**src/rtl/gb_mbc_multi.sv**
```systemverilog
// Cartridge mapper emulating ROM-only, MBC1 and MBC5 behaviour, mode latched during reset.
// Define MBC_RUMBLE_EN to add the MBC5 rumble output (bank2[3]) and narrow the MBC5 RAM bank.
module gb_mbc_multi #(
    parameter int ROM_ADR_W = 21,
    parameter int RAM_BANKS = 4
) (
    input  logic                 clk,
    input  logic                 reset,
    input  logic                 read,
    input  logic                 write,
    input  logic [7:0]           data,
    input  logic [15:0]          iadr,
    input  logic [1:0]           mode,
    output logic [ROM_ADR_W-1:0] oadr,
    output logic                 sel_rom,
    output logic                 sel_ram
`ifdef MBC_RUMBLE_EN
    ,
    output logic                 rumble
`endif
);

    localparam logic [1:0] MODE_MBC1 = 2'd1;
    localparam logic [1:0] MODE_MBC5 = 2'd2;

    // Banks wrap to the populated RAM size; 0 or 1 bank leaves no bank bits at all.
    localparam logic [3:0] RAM_MASK = (RAM_BANKS > 1) ? 4'(RAM_BANKS - 1) : 4'd0;
    localparam logic       HAS_RAM  = (RAM_BANKS != 0);

    logic [1:0] mode_q;
    logic       ram_en;
    logic [8:0] rom_bank;
    logic [3:0] bank2;
    logic       mbc1_mode;

    logic       is_mbc1;
    logic       is_mbc5;
    logic       rom_only;
    logic       reg_wr;
    logic       in_ram_win;
    logic [3:0] ram_bank_raw;
    logic [3:0] ram_bank;

    assign is_mbc1    = (mode_q == MODE_MBC1);
    assign is_mbc5    = (mode_q == MODE_MBC5);
    assign rom_only   = !is_mbc1 && !is_mbc5;
    assign reg_wr     = write && !iadr[15];
    assign in_ram_win = (iadr[15:13] == 3'b101);

    // Register file; a held write strobe simply rewrites the same value.
    always_ff @(posedge clk) begin
        if (reset) begin
            mode_q    <= mode;
            ram_en    <= 1'b0;
            rom_bank  <= 9'd1;
            bank2     <= 4'd0;
            mbc1_mode <= 1'b0;
        end else if (reg_wr) begin
            if (is_mbc1) begin
                case (iadr[14:13])
                    2'b00: ram_en <= (data[3:0] == 4'hA);
                    2'b01: rom_bank[4:0] <= (data[4:0] == 5'd0) ? 5'd1 : data[4:0];
                    2'b10: bank2[1:0] <= data[1:0];
                    default: mbc1_mode <= data[0];
                endcase
            end else if (is_mbc5) begin
                case (iadr[14:12])
                    3'b000, 3'b001: ram_en <= (data == 8'h0A);
                    3'b010:         rom_bank[7:0] <= data;
                    3'b011:         rom_bank[8] <= data[0];
                    3'b100, 3'b101: bank2 <= data[3:0];
                    default: ;
                endcase
            end
        end
    end

    always_comb begin
        ram_bank_raw = bank2;
        if (is_mbc1) begin
            ram_bank_raw = mbc1_mode ? {2'b00, bank2[1:0]} : 4'd0;
        end
`ifdef MBC_RUMBLE_EN
        else if (is_mbc5) begin
            ram_bank_raw = {1'b0, bank2[2:0]};
        end
`endif
        ram_bank = ram_bank_raw & RAM_MASK;
    end

    // Casts to ROM_ADR_W drop any bank bits that do not fit.
    always_comb begin
        oadr = ROM_ADR_W'(iadr[13:0]);
        case (iadr[15:13])
            3'b000, 3'b001: begin
                if (is_mbc1 && mbc1_mode) begin
                    oadr = ROM_ADR_W'({bank2[1:0], 5'd0, iadr[13:0]});
                end
            end
            3'b010, 3'b011: begin
                if (is_mbc1) begin
                    oadr = ROM_ADR_W'({bank2[1:0], rom_bank[4:0], iadr[13:0]});
                end else if (is_mbc5) begin
                    oadr = ROM_ADR_W'({rom_bank, iadr[13:0]});
                end else begin
                    oadr = ROM_ADR_W'(iadr[14:0]);
                end
            end
            3'b101: oadr = ROM_ADR_W'({ram_bank, iadr[12:0]});
            default: ;
        endcase
    end

    assign sel_rom = !reset && read && !iadr[15];
    assign sel_ram = !reset && (read || write) && in_ram_win && HAS_RAM && (ram_en || rom_only);

`ifdef MBC_RUMBLE_EN
    assign rumble = is_mbc5 && bank2[3];
`endif

endmodule
```
**config.mk**
```make
export PLATFORM = asap7
export DESIGN_NAME = gb_mbc_multi
export DESIGN_NICKNAME = d
export VERILOG_FILES = /design/src/rtl/gb_mbc_multi.sv
export SDC_FILE = /design/constraint.sdc
export NUM_CORES = 1
export LEC_CHECK = 0
export BUFFER_PORTS_ARGS = -buffer_cell BUFx3_ASAP7_75t_R
export CORE_AREA = 1 1 5.7 7.7
export CORNER = TC
export DETAILED_ROUTE_END_ITERATION = 10
export DIE_AREA = 0 0 6.7 8.7
export PLACE_DENSITY = 0.77
export SKIP_LAST_GASP = 1
export SYNTH_ARGS = -nofsm -noshare
export SYNTH_HDL_FRONTEND = slang
export SYNTH_SLANG_ARGS = --single-unit
```
**constraint.sdc**
```tcl
# times in ps, capacitances in fF
create_clock -name clk -period 340 [get_ports clk]
set_clock_uncertainty 15 [all_clocks]
set_input_delay 68 -clock clk [delete_from_list [all_inputs] [get_ports clk]]
set_output_delay 68 -clock clk [all_outputs]
set_load 0.5 [all_outputs]
```
Word-level counts from Yosys, hierarchy flattened. Cells that the tools add are included.

Eq/ne operators: 17. Muxes and demuxes: 19. Bitwise logic cells: 2. Reduce and logical (&&, ||, !) cells: 32.

Operators by type and width (number): $mux W21 (3); $pmux W21 S3 (1); $mux W5 (5); $reduce_and A4 Y1 (4); $mux W2 (6); $eq A3 B2 Y1 const B (3); $eq A3 B3 Y1 const B (3); $eq A8 B4 Y1 const B (1); $logic_and A1 B1 Y1 (8); $reduce_bool A2 Y1 (4); $reduce_or A2 Y1 (4); $eq A3 B1 Y1 const B (2); $logic_not A3 Y1 (2); $ne A2 B1 Y1 const B (3); $logic_not A5 Y1 (1); $eq A2 B1 Y1 const B (2); $eq A2 B2 Y1 const B (2); $eq A4 B4 Y1 const B (1); $logic_not A1 Y1 (4); $mux W1 (4); $reduce_and A3 Y1 (1); $reduce_or A3 Y1 (1); $logic_not A2 Y1 (1); $logic_or A1 B1 Y1 (2); $not A1 Y1 (2).

Register bits: 13. Input bits: 30. Output and inout port bits: 23. Word-level logic and storage cells: 76.

Longest topological paths before layout. Gate-level depths: netlist (run 1).

Depth in word-level cells: 5. Gate-level depth with buffers: 5. Depth with buffers taken out: 4.

Worst setup path before layout (run 1). No wires, ideal clock.

Path kind: in2out. Start point: input reset. End point: output sel_ram. Arrival: 198.4 ps. Data required time: 257.0 ps. Path slack: 58.6 ps. Stages on the path: 5. Buffers on the path: 2. Cells stage by stage: BUFx2 -> INVx1 -> BUFx2 -> OA21x2 -> OA211x2.

Word-level cells in the longest chain between the ends: 4.

Ends and longest elaborated chain: start, declared (RTL line 8) `input logic reset,`; $logic_not A1 Y1 (RTL line 115) `assign sel_ram = !reset && (read || write) && in_ram_win && HAS_RAM && (ram_en || rom_only);`; $logic_and A1 B1 Y1 (3 in a row) (RTL line 115); end, declared (RTL line 16) `output logic sel_ram`.

Every way passes these cells.

Worst setup path after layout (run 1).
Start point: register mode_q[0]. End point: output oadr[15].

Word-level cells in the longest chain between the ends: 4. Elaborated cells on any way between the ends: 5. Those cells by class: eq/ne: 2; mux: 3.

Ends and longest elaborated chain: start, declared (RTL line 30) `logic [1:0] mode_q;`; start signal, assigned (RTL line 53) `mode_q <= mode;`; $eq A2 B2 Y1 (RTL line 45) `assign is_mbc5 = (mode_q == MODE_MBC5);`; $mux W21 (RTL line 103) `end else if (is_mbc5) begin`; $mux W21 * (RTL line 101) `if (is_mbc1) begin`; $pmux W21 S3 * (RTL line 94) `case (iadr[15:13])`; end, declared (RTL line 14) `output logic [ROM_ADR_W-1:0] oadr,`.

Mark *: on every way between the ends. The rest lies on a longest branch, timed or not.

==> results.toml, run 1 <==
[status]
status = "completed"

[placed_design]
io_buffers = 28
gp_congestion = 0.520
hpwlAfterDp_um = 234
place_area_sq_um = 16.0

[critical_path]
arrival_ps = 244
critical_path_class = "flip-flop to output port"
critPathCaptureType = "output port"
slowest_stage = "DFFHQNx1"
worstPathRequired_ps = 257
critPathLaunchType = "flip-flop"
cpPeakStageDelay_ps = 79
crit_fanout = 7
cp_cell_sequence = "XNOR2x1, OR3x1, NOR2x1, BUFx3"

[sta]
rsz0062_at_grt = "false"
tightest_slew_ps = 66.8
report.final.slew_viol_count = 0
tns_ps = 0
timing.final.crit_share_pct = 96.2
fin_crit_ps = 327
slew_headroom_pct = 79.1
hold_viol = 0
setup_viol = 0
fmax_mhz = 3060

[synthesis]
ys_seq_area_share_pct = 28.8
synthesis.area_sq_um = 13.2
synth_flop_cell = "DFFHQNx1"
synth.distinct_cells = 21
synth_top_area_share_pct = 28.8
synth_warnings = 1
synth_nets = 148
ys_ff_latch = 13
synthTopCellsByArea = "DFFHQNx1, OA211x2, BUFx2"
async_reset_ff_share_pct = 0
avgSynthCellArea_sq_um = 0.112
synth_top_area_cell = "DFFHQNx1"
synth_cells = 118

[clocking]
htree_levels = 1
holdBufCountCts = 0
clk_latency_ps = 41
cts_buffers = 3
clk_path_buf_depth = 2
cts-root-buf = "BUFx2"
cts_resized = 0
cts_tree = "done"
numClockSinks = 13
cts_setup_buffers = 0
clkTransAtPathRegs_ps = 24

[layout]
final_cell_mix = "BUFx3, INVx1, DFFHQNx1, OA211x2"
drive_above_1_share_pct = 41.2
areaGrowthSynthToFinish_pct = 23.8
num-nets-final = 167
antenna_cells = 0
final_common_cell = "BUFx3"
final_util_pct = 54.2
finalInstanceArea_sq_um = 16.3

[power]
powerDensity_nw_per_um2 = 5980
ir_worst_vdd_v = 0.00190
p_leak_nw = 14.1

[route]
avgViaCountPerCell = 6.10
routed_wl_um = 283
drt-pass1-iter-count = 2
drt_iter0_markers = 11
wire_per_inst_um = 1.54
post-route-drc-count = 0
ant_nets = 0
vias = 1122

[floorplanning]
fp.coreArea_sq_um = 30.1
initial_utilization_pct = 43.8
die_area_sq_um = 58.3
die_h_um = 8.70
boundaryPins = 53
row_count = 24
fp.dieW_um = 6.70

[hold_path]
hold_class = "input pin to flip-flop"

[global_routing]
grt_pass1_wl_um = 458
grt.total_usage_pct = 6.16
grt_pass1_vias = 1091
grt_overflow = 0
grt_start_max_net_pins = 11

[job]
drv_cap = 0
worst paths after layout:
check	startpoint	depth (start not counted)	slack [ps]	to
hold / removal	reset	2	30	rom_bank[2]$_SDFFE_PP0P_
setup reg to reg	mode_q[0]$_DFFE_PP_	4	84	bank2[0]$_SDFFE_PP0P_
setup / recovery	mode_q[0]$_DFFE_PP_	4	13	oadr[15]
hold reg to reg	rom_bank[1]$_SDFFE_PP0P_	1	46	rom_bank[1]$_SDFFE_PP0P_
cell type report:
cell class / instances / area (sq um)
Clock buffer: 4 / 0.292
Multi-Input combinational cell: 72 / 7.49
Inverter: 18 / 0.802
Timing Repair Buffer: 29 / 2.54
Tap cell: 48 / 1.40
Sequential cell: 13 / 3.79
Fill cell: 180 / 13.8
flip-flops by register name, summed over array words and instances, names as in the netlist:
signal     flops
mbc1_mode      1
rom_bank       7
ram_en         1
bank2          2
mode_q         2
Yosys cell counts (all sizes together) (2+ instances only):
library cell,n
AO21,6
AOI21,4
AND2,8
OA211,11
AND4,3
OR5,3
OR3,7
OR4,5
AOI211,3
AO32,2
NOR2,8
NAND2,5
AND3,3
INV,18
DFFHQN,13
BUF,15
where the power goes:
part | total [mW] | internal, mW | switching, mW | leakage [nW]
Sequential | 0.0486 | 0.0466 | 0.00204 | 2.86
Combinational | 0.0224 | 0.0109 | 0.0115 | 10.9
Clock | 0.0265 | 0.0119 | 0.0145 | 0.273
Total | 0.0975 | 0.0694 | 0.0281 | 14.1
worst max-delay path, delay by kind of cell, from the launching register on:
| kind | cells | cell delay [ps] |
|---|---|---|
| XOR/XNOR | 1 | 40 |
| buffers and inverters | 1 | 19 |
| flip-flops | 1 | 79 |
| AND/OR/NAND/NOR | 2 | 65 |
cell families (layout without fill, tap and decap cells):
| family | count (synthesis) | in the layout | synth area share, % |
|---|---|---|---|
| XOR/XNOR | 1 | 1 | 1.33 |
| AO/OA/AOI/OAI | 28 | 28 | 25.4 |
| buffers and inverters | 33 | 51 | 14.4 |
| flip-flops | 13 | 13 | 28.8 |
| AND/OR/NAND/NOR | 43 | 43 | 30.1 |
metrics by stage:
stage                     hold WS [ps]  total power, mW  std cells  worst slack, ps
after floorplan                   43.6           0.0659        118             58.6
after global placement            45.2           0.0726        180             60.3
after detailed placement          45.3           0.0728        180             58.5
after CTS                         30.0           0.0977        184             11.1
after global routing              30.3            0.100        184             1.21
final                             29.6           0.0975        184             12.8
routing by layer:
layer / wire length (um) / GRT usage [%]
M7: 0 / 0
M2: 87 / 11.7
M5: 30 / 4.55
M4: 32 / 2.10
M3: 133 / 11.9
M6: 0 / 0
No activity file was read; power rests on OpenSTA's default activity.
==> run 2: changes to the inputs <==
--- a/config.mk
+++ b/config.mk
@@ -5,7 +5,7 @@
 export SDC_FILE = /design/constraint.sdc
 export NUM_CORES = 1
 export LEC_CHECK = 0
-export BUFFER_PORTS_ARGS = -buffer_cell BUFx3_ASAP7_75t_R
+export BUFFER_PORTS_ARGS = -buffer_cell BUFx2_ASAP7_75t_R
 export CORE_AREA = 1 1 5.7 7.7
 export CORNER = TC
 export DETAILED_ROUTE_END_ITERATION = 10
==> results.toml, run 2 (same netlist as run 1, synthesis figures left out) <==
[floorplanning]
die_h_um = 8.70
fp.dieW_um = 6.70
die_area_sq_um = 58.3
fp.coreArea_sq_um = 30.1
initial_utilization_pct = 43.8
boundaryPins = 53
row_count = 24

[clocking]
clkTransAtPathRegs_ps = 23
cts_tree = "done"
htree_levels = 1
numClockSinks = 13
clk_path_buf_depth = 2
cts-root-buf = "BUFx2"
cts_buffers = 3
clk_latency_ps = 42

[layout]
fillers = 174
drive_above_1_share_pct = 42.3
layoutNonFillerInstCount = 185
antenna_cells = 0
num-nets-final = 168
reg_top3 = "rom_bank (7), bank2 (2), mode_q (2)"
top_register = "rom_bank"
final_common_cell = "BUFx2"
final_util_pct = 53.2
finalInstanceArea_sq_um = 16.0
areaGrowthSynthToFinish_pct = 21.5
final_cell_mix = "BUFx2, INVx1, DFFHQNx1, OA211x2"
largest_reg_flops = 7

[status]
status = "completed"

[placed_design]
preCtsSetupSlack_ps = 49.4
place_area_sq_um = 15.7
io_buffers = 28
gp_congestion = 0.522
post-place-cells = 181
hpwlAfterDp_um = 239

[route]
post-route-drc-count = 0
wire_per_inst_um = 1.55
ant_nets = 0
drt-pass1-iter-count = 3
avgViaCountPerCell = 5.88
drt_iter0_markers = 19
vias = 1088
routed_wl_um = 286

[power]
powerDensity_nw_per_um2 = 6030
ir_worst_vdd_v = 0.00176
p_leak_nw = 13.0

[hold_path]
hold_depth = 3
min_to = "mode_q[0]$_DFFE_PP_"
hold_class = "input pin to flip-flop"
hold_path_startpoint = "mode[0]"

[critical_path]
arrival_ps = 246
reg2reg_slack_ps = 86
rr_endpoint = "bank2[1]$_SDFFE_PP0P_"
worstPathRequired_ps = 257
critPathLaunchType = "flip-flop"
critical_path_class = "flip-flop to output port"
critPathCaptureType = "output port"
r2r.worst_path.cells = 4
crit_fanout = 7
r2r-start = "mode_q[0]$_DFFE_PP_"

[sta]
report.final.slew_viol_count = 0
setup_viol = 0
worst_slack_ps = 11.5
tns_ps = 0
fin_crit_ps = 329
rsz0062_at_grt = "false"
fmax_mhz = 3040
timing.final.crit_share_pct = 96.6
hold_viol = 0
slew_headroom_pct = 80.7
tightest_slew_ps = 61.8

[global_routing]
grt_pass1_wl_um = 451
grt_pass1_vias = 1087
grt.total_usage_pct = 6.25
grt.m3_usage_pct = 12.6
busiest_layer = "M3"
grt_use_m2_pct = 11.2
grt_start_max_net_pins = 11
grt_overflow = 0
gr-usage-m4_pct = 2.40

[job]
drv_cap = 0
run 2: changes by cell type in the layout (fill, tap and decap cells not counted):
cell      previous run  this run
DFFHQNx1            13        12
DFFHQNx2             0         1
BUFx3               29         2
BUFx2                4        32
run 2: final cells by class:
class | count | area, sq um | share of cell area [%]
Sequential cell | 13 | 3.81 | 23.8
Timing Repair Buffer | 30 | 2.22 | 13.8
Inverter | 18 | 0.802 | 5.01
Tap cell | 48 | 1.40 | 8.74
Clock buffer | 4 | 0.292 | 1.82
Multi-Input combinational cell | 72 | 7.49 | 46.8
run 2: worst max path at each step:
stage	start	cells past startpoint	end
after global placement	iadr[15]	6	oadr[19]
final	mode_q[0]$_DFFE_PP_	4	oadr[18]
after detailed placement	iadr[15]	6	oadr[19]
after global routing	mode_q[0]$_DFFE_PP_	4	oadr[18]
after floorplan	reset	5	sel_ram
after CTS	mode_q[0]$_DFFE_PP_	4	oadr[18]
run 2: report_power, final:
group / total, mW / switching, mW / internal [mW]
sequential: 0.0487 / 0.00201 / 0.0467
clock: 0.0267 / 0.0147 / 0.0119
combinational: 0.0212 / 0.0116 / 0.00957
total: 0.0965 / 0.0283 / 0.0682
run 2: through the flow:
stage                     total power [mW]  hold slack, ps
after floorplan                     0.0659            43.6
after global placement              0.0714            45.0
after detailed placement            0.0716            45.8
after CTS                           0.0969            43.5
after global routing                0.0994            39.6
final                               0.0965            41.7
run 2: critical path, cell delays in order (launching register included):
cell and delay (ps):
DFFHQNx2 80, XNOR2x1 38, OR3x1 50, NOR2x1 15, BUFx2 20
run 2: repair_timing:
| action | in CTS | in global routing |
|---|---|---|
| hold buffers | 0 | 0 |
| setup buffers | 0 | 0 |
| endpoints found under the setup margin | 0 | 2 |
| gates resized for setup | 0 | 1 |
run 2: metal layers:
| metal | part of all wire (%) | wire [um] |
|---|---|---|
| M3 | 49 | 141 |
| M6 | 0 | 0 |
| M7 | 0 | 0 |
| M5 | 8.7 | 25 |
| M2 | 32 | 91 |
| M4 | 9.8 | 28 |
==> run 3: changes to the inputs <==
--- a/config.mk
+++ b/config.mk
@@ -6,11 +6,13 @@
 export NUM_CORES = 1
 export LEC_CHECK = 0
 export BUFFER_PORTS_ARGS = -buffer_cell BUFx2_ASAP7_75t_R
-export CORE_AREA = 1 1 5.7 7.7
+export CELL_PAD_IN_SITES_DETAIL_PLACEMENT = 1
+export CELL_PAD_IN_SITES_GLOBAL_PLACEMENT = 1
+export CORE_AREA = 1 1 6.5 8.8
 export CORNER = TC
 export DETAILED_ROUTE_END_ITERATION = 10
-export DIE_AREA = 0 0 6.7 8.7
-export PLACE_DENSITY = 0.77
+export DIE_AREA = 0 0 7.5 9.8
+export PLACE_DENSITY_LB_ADDON = 0.1
 export SKIP_LAST_GASP = 1
 export SYNTH_ARGS = -nofsm -noshare
 export SYNTH_HDL_FRONTEND = slang
==> results.toml, run 3 (same netlist as run 1, synthesis figures left out) <==
[critical_path]
rr_endpoint = "bank2[1]$_SDFFE_PP0P_"
critPathCaptureType = "output port"
crit_fanout = 6
critPathLaunchType = "flip-flop"
r2r-start = "mode_q[0]$_DFFE_PP_"
worstPathRequired_ps = 257
cp_top_family = "flip-flops"
arrival_ps = 247
cpPeakStageDelay_ps = 80
r2r.worst_path.cells = 4
crit_buf_inv = 1
cp_cell_sequence = "XNOR2x1, OR3x1, NOR2x1, BUFx2"
slowest_stage = "DFFHQNx2"
critical_path_class = "flip-flop to output port"
crit_cells = 4
reg2reg_slack_ps = 86

[floorplanning]
boundaryPins = 53
initial_utilization_pct = 32.0
fp.dieW_um = 7.50
fp.coreArea_sq_um = 41.2
die_h_um = 9.80
die_area_sq_um = 73.5
row_count = 28

[route]
wire_per_inst_um = 1.66
wl_m2_um = 119
dr_wl_m3_um = 160
routed_wl_um = 322
ant_nets = 0
drt-pass1-iter-count = 2
vias = 1120
drt_iter0_markers = 32
avgViaCountPerCell = 5.77
wl_m4_um = 22
post-route-drc-count = 0

[layout]
layoutNonFillerInstCount = 194
num-nets-final = 169
largest_reg_flops = 7
fillers = 288
reg_top3 = "rom_bank (7), bank2 (2), mode_q (2)"
top_register = "rom_bank"
final_util_pct = 40.0
final_common_cell = "BUFx2"
areaGrowthSynthToFinish_pct = 25.0
antenna_cells = 0
drive_above_1_share_pct = 43.5
final_cell_mix = "BUFx2, INVx1, OA211x2, DFFHQNx1"

[sta]
timing.final.crit_share_pct = 97.0
fmax_mhz = 3030
rsz0062_at_grt = "true"
setup_viol = 0
report.final.slew_viol_count = 0
hold_viol = 0
slew_headroom_pct = 84.2
whs_ps = 39.4
fin_crit_ps = 330
tightest_slew_ps = 50.7

[placed_design]
hpwlAfterDp_um = 262
post-place-cells = 189
io_buffers = 28
gp_congestion = 0.493

[clocking]
clk_latency_ps = 43
htree_levels = 1
cts-root-buf = "BUFx2"
clk_path_buf_depth = 2
cts_tree = "done"
numClockSinks = 13
holdBufCountCts = 0
clkTransAtPathRegs_ps = 27
cts_buffers = 3

[hold_path]
hold_depth = 3
hold_path_startpoint = "mode[1]"
hold_class = "input pin to flip-flop"
min_to = "mode_q[1]$_DFFE_PP_"

[power]
clkPwrFrac_pct = 34.8
p_leak_nw = 13.4
switching_share_pct = 27.9
switchingPower_uw = 30.2
powerDensity_nw_per_um2 = 6570
intPower_uw = 78.0
totalPowerFinal_uw = 108
pwr-share-comb_pct = 20.2
ir_worst_vdd_v = 0.00261
pwr-share-seq_pct = 45.0

[global_routing]
grt.total_usage_pct = 5.45
grt_overflow = 0
grt_pass1_vias = 1091
grt_start_max_net_pins = 11
grt_pass1_wl_um = 515

[job]
drv_cap = 0

[status]
status = "completed"
-- run 3: cell types whose count changed in the layout (fill, tap and decap cells not counted) --
cell,previous run,this run
DFFHQNx1,12,11
BUFx10,0,1
DFFHQNx2,1,2
BUFx3,2,3
BUFx2,32,31
-- run 3: area by class of cell --
class	instances	area [sq um]	share of cell area (%)
Timing Repair Buffer	31	2.30	14.0
Sequential cell	13	3.82	23.2
Multi-Input combinational cell	72	7.49	45.5
Tap cell	56	1.63	9.91
Inverter	18	0.802	4.87
Clock buffer	4	0.423	2.57
-- run 3: worst min-delay path, stage by stage --
cell,delay [ps]
BUFx2,14
AND2x2,17
AO21x1,17
-- run 3: power groups by stage --
stage | Sequential, mW | Combinational (mW) | Clock (mW)
after floorplan | 0.0503 | 0.0156 | 0
after global placement | 0.0505 | 0.0214 | 0
after detailed placement | 0.0506 | 0.0215 | 0
after CTS | 0.0486 | 0.0216 | 0.0385
after global routing | 0.0488 | 0.0232 | 0.0402
final | 0.0487 | 0.0219 | 0.0376
-- run 3: worst max path at each step --
stage	from	to	slack (ps)
finish	mode_q[0]$_DFFE_PP_	oadr[17]	10
floorplan	reset	sel_ram	59
global placement	iadr[15]	oadr[19]	52
CTS	mode_q[0]$_DFFE_PP_	oadr[17]	2
detailed placement	iadr[15]	oadr[19]	50
global route	mode_q[1]$_DFFE_PP_	oadr[17]	-0.9
-- run 3: layer usage --
metal / GRT usage (%) / up-vias / share of wire (%)
M1: - / 441 / -
M3: 11.1 / 61 / 50
M4: 2.05 / 44 / 6.8
M7: 0 / - / 0
M5: 2.56 / 0 / 6.2
M6: 0 / 0 / 0
M2: 10.7 / 574 / 37
-- run 3: through the flow --
| stage | setup TNS (ps) | setup slack (ps) | cell area, sq um |
|---|---|---|---|
| after floorplan | 0 | 58.6 | 13.2 |
| after global placement | 0 | 52.4 | 15.9 |
| after detailed placement | 0 | 49.9 | 15.9 |
| after CTS | 0 | 1.89 | 16.4 |
| after global routing | -1.17 | -0.950 | 16.5 |
| final | 0 | 10.2 | 16.5 |
-- run 3: what timing repair did --
| action | CTS | global route |
|---|---|---|
| resized for setup | 0 | 2 |
| endpoints found under the setup margin | 0 | 5 |
| setup buffers | 0 | 1 |
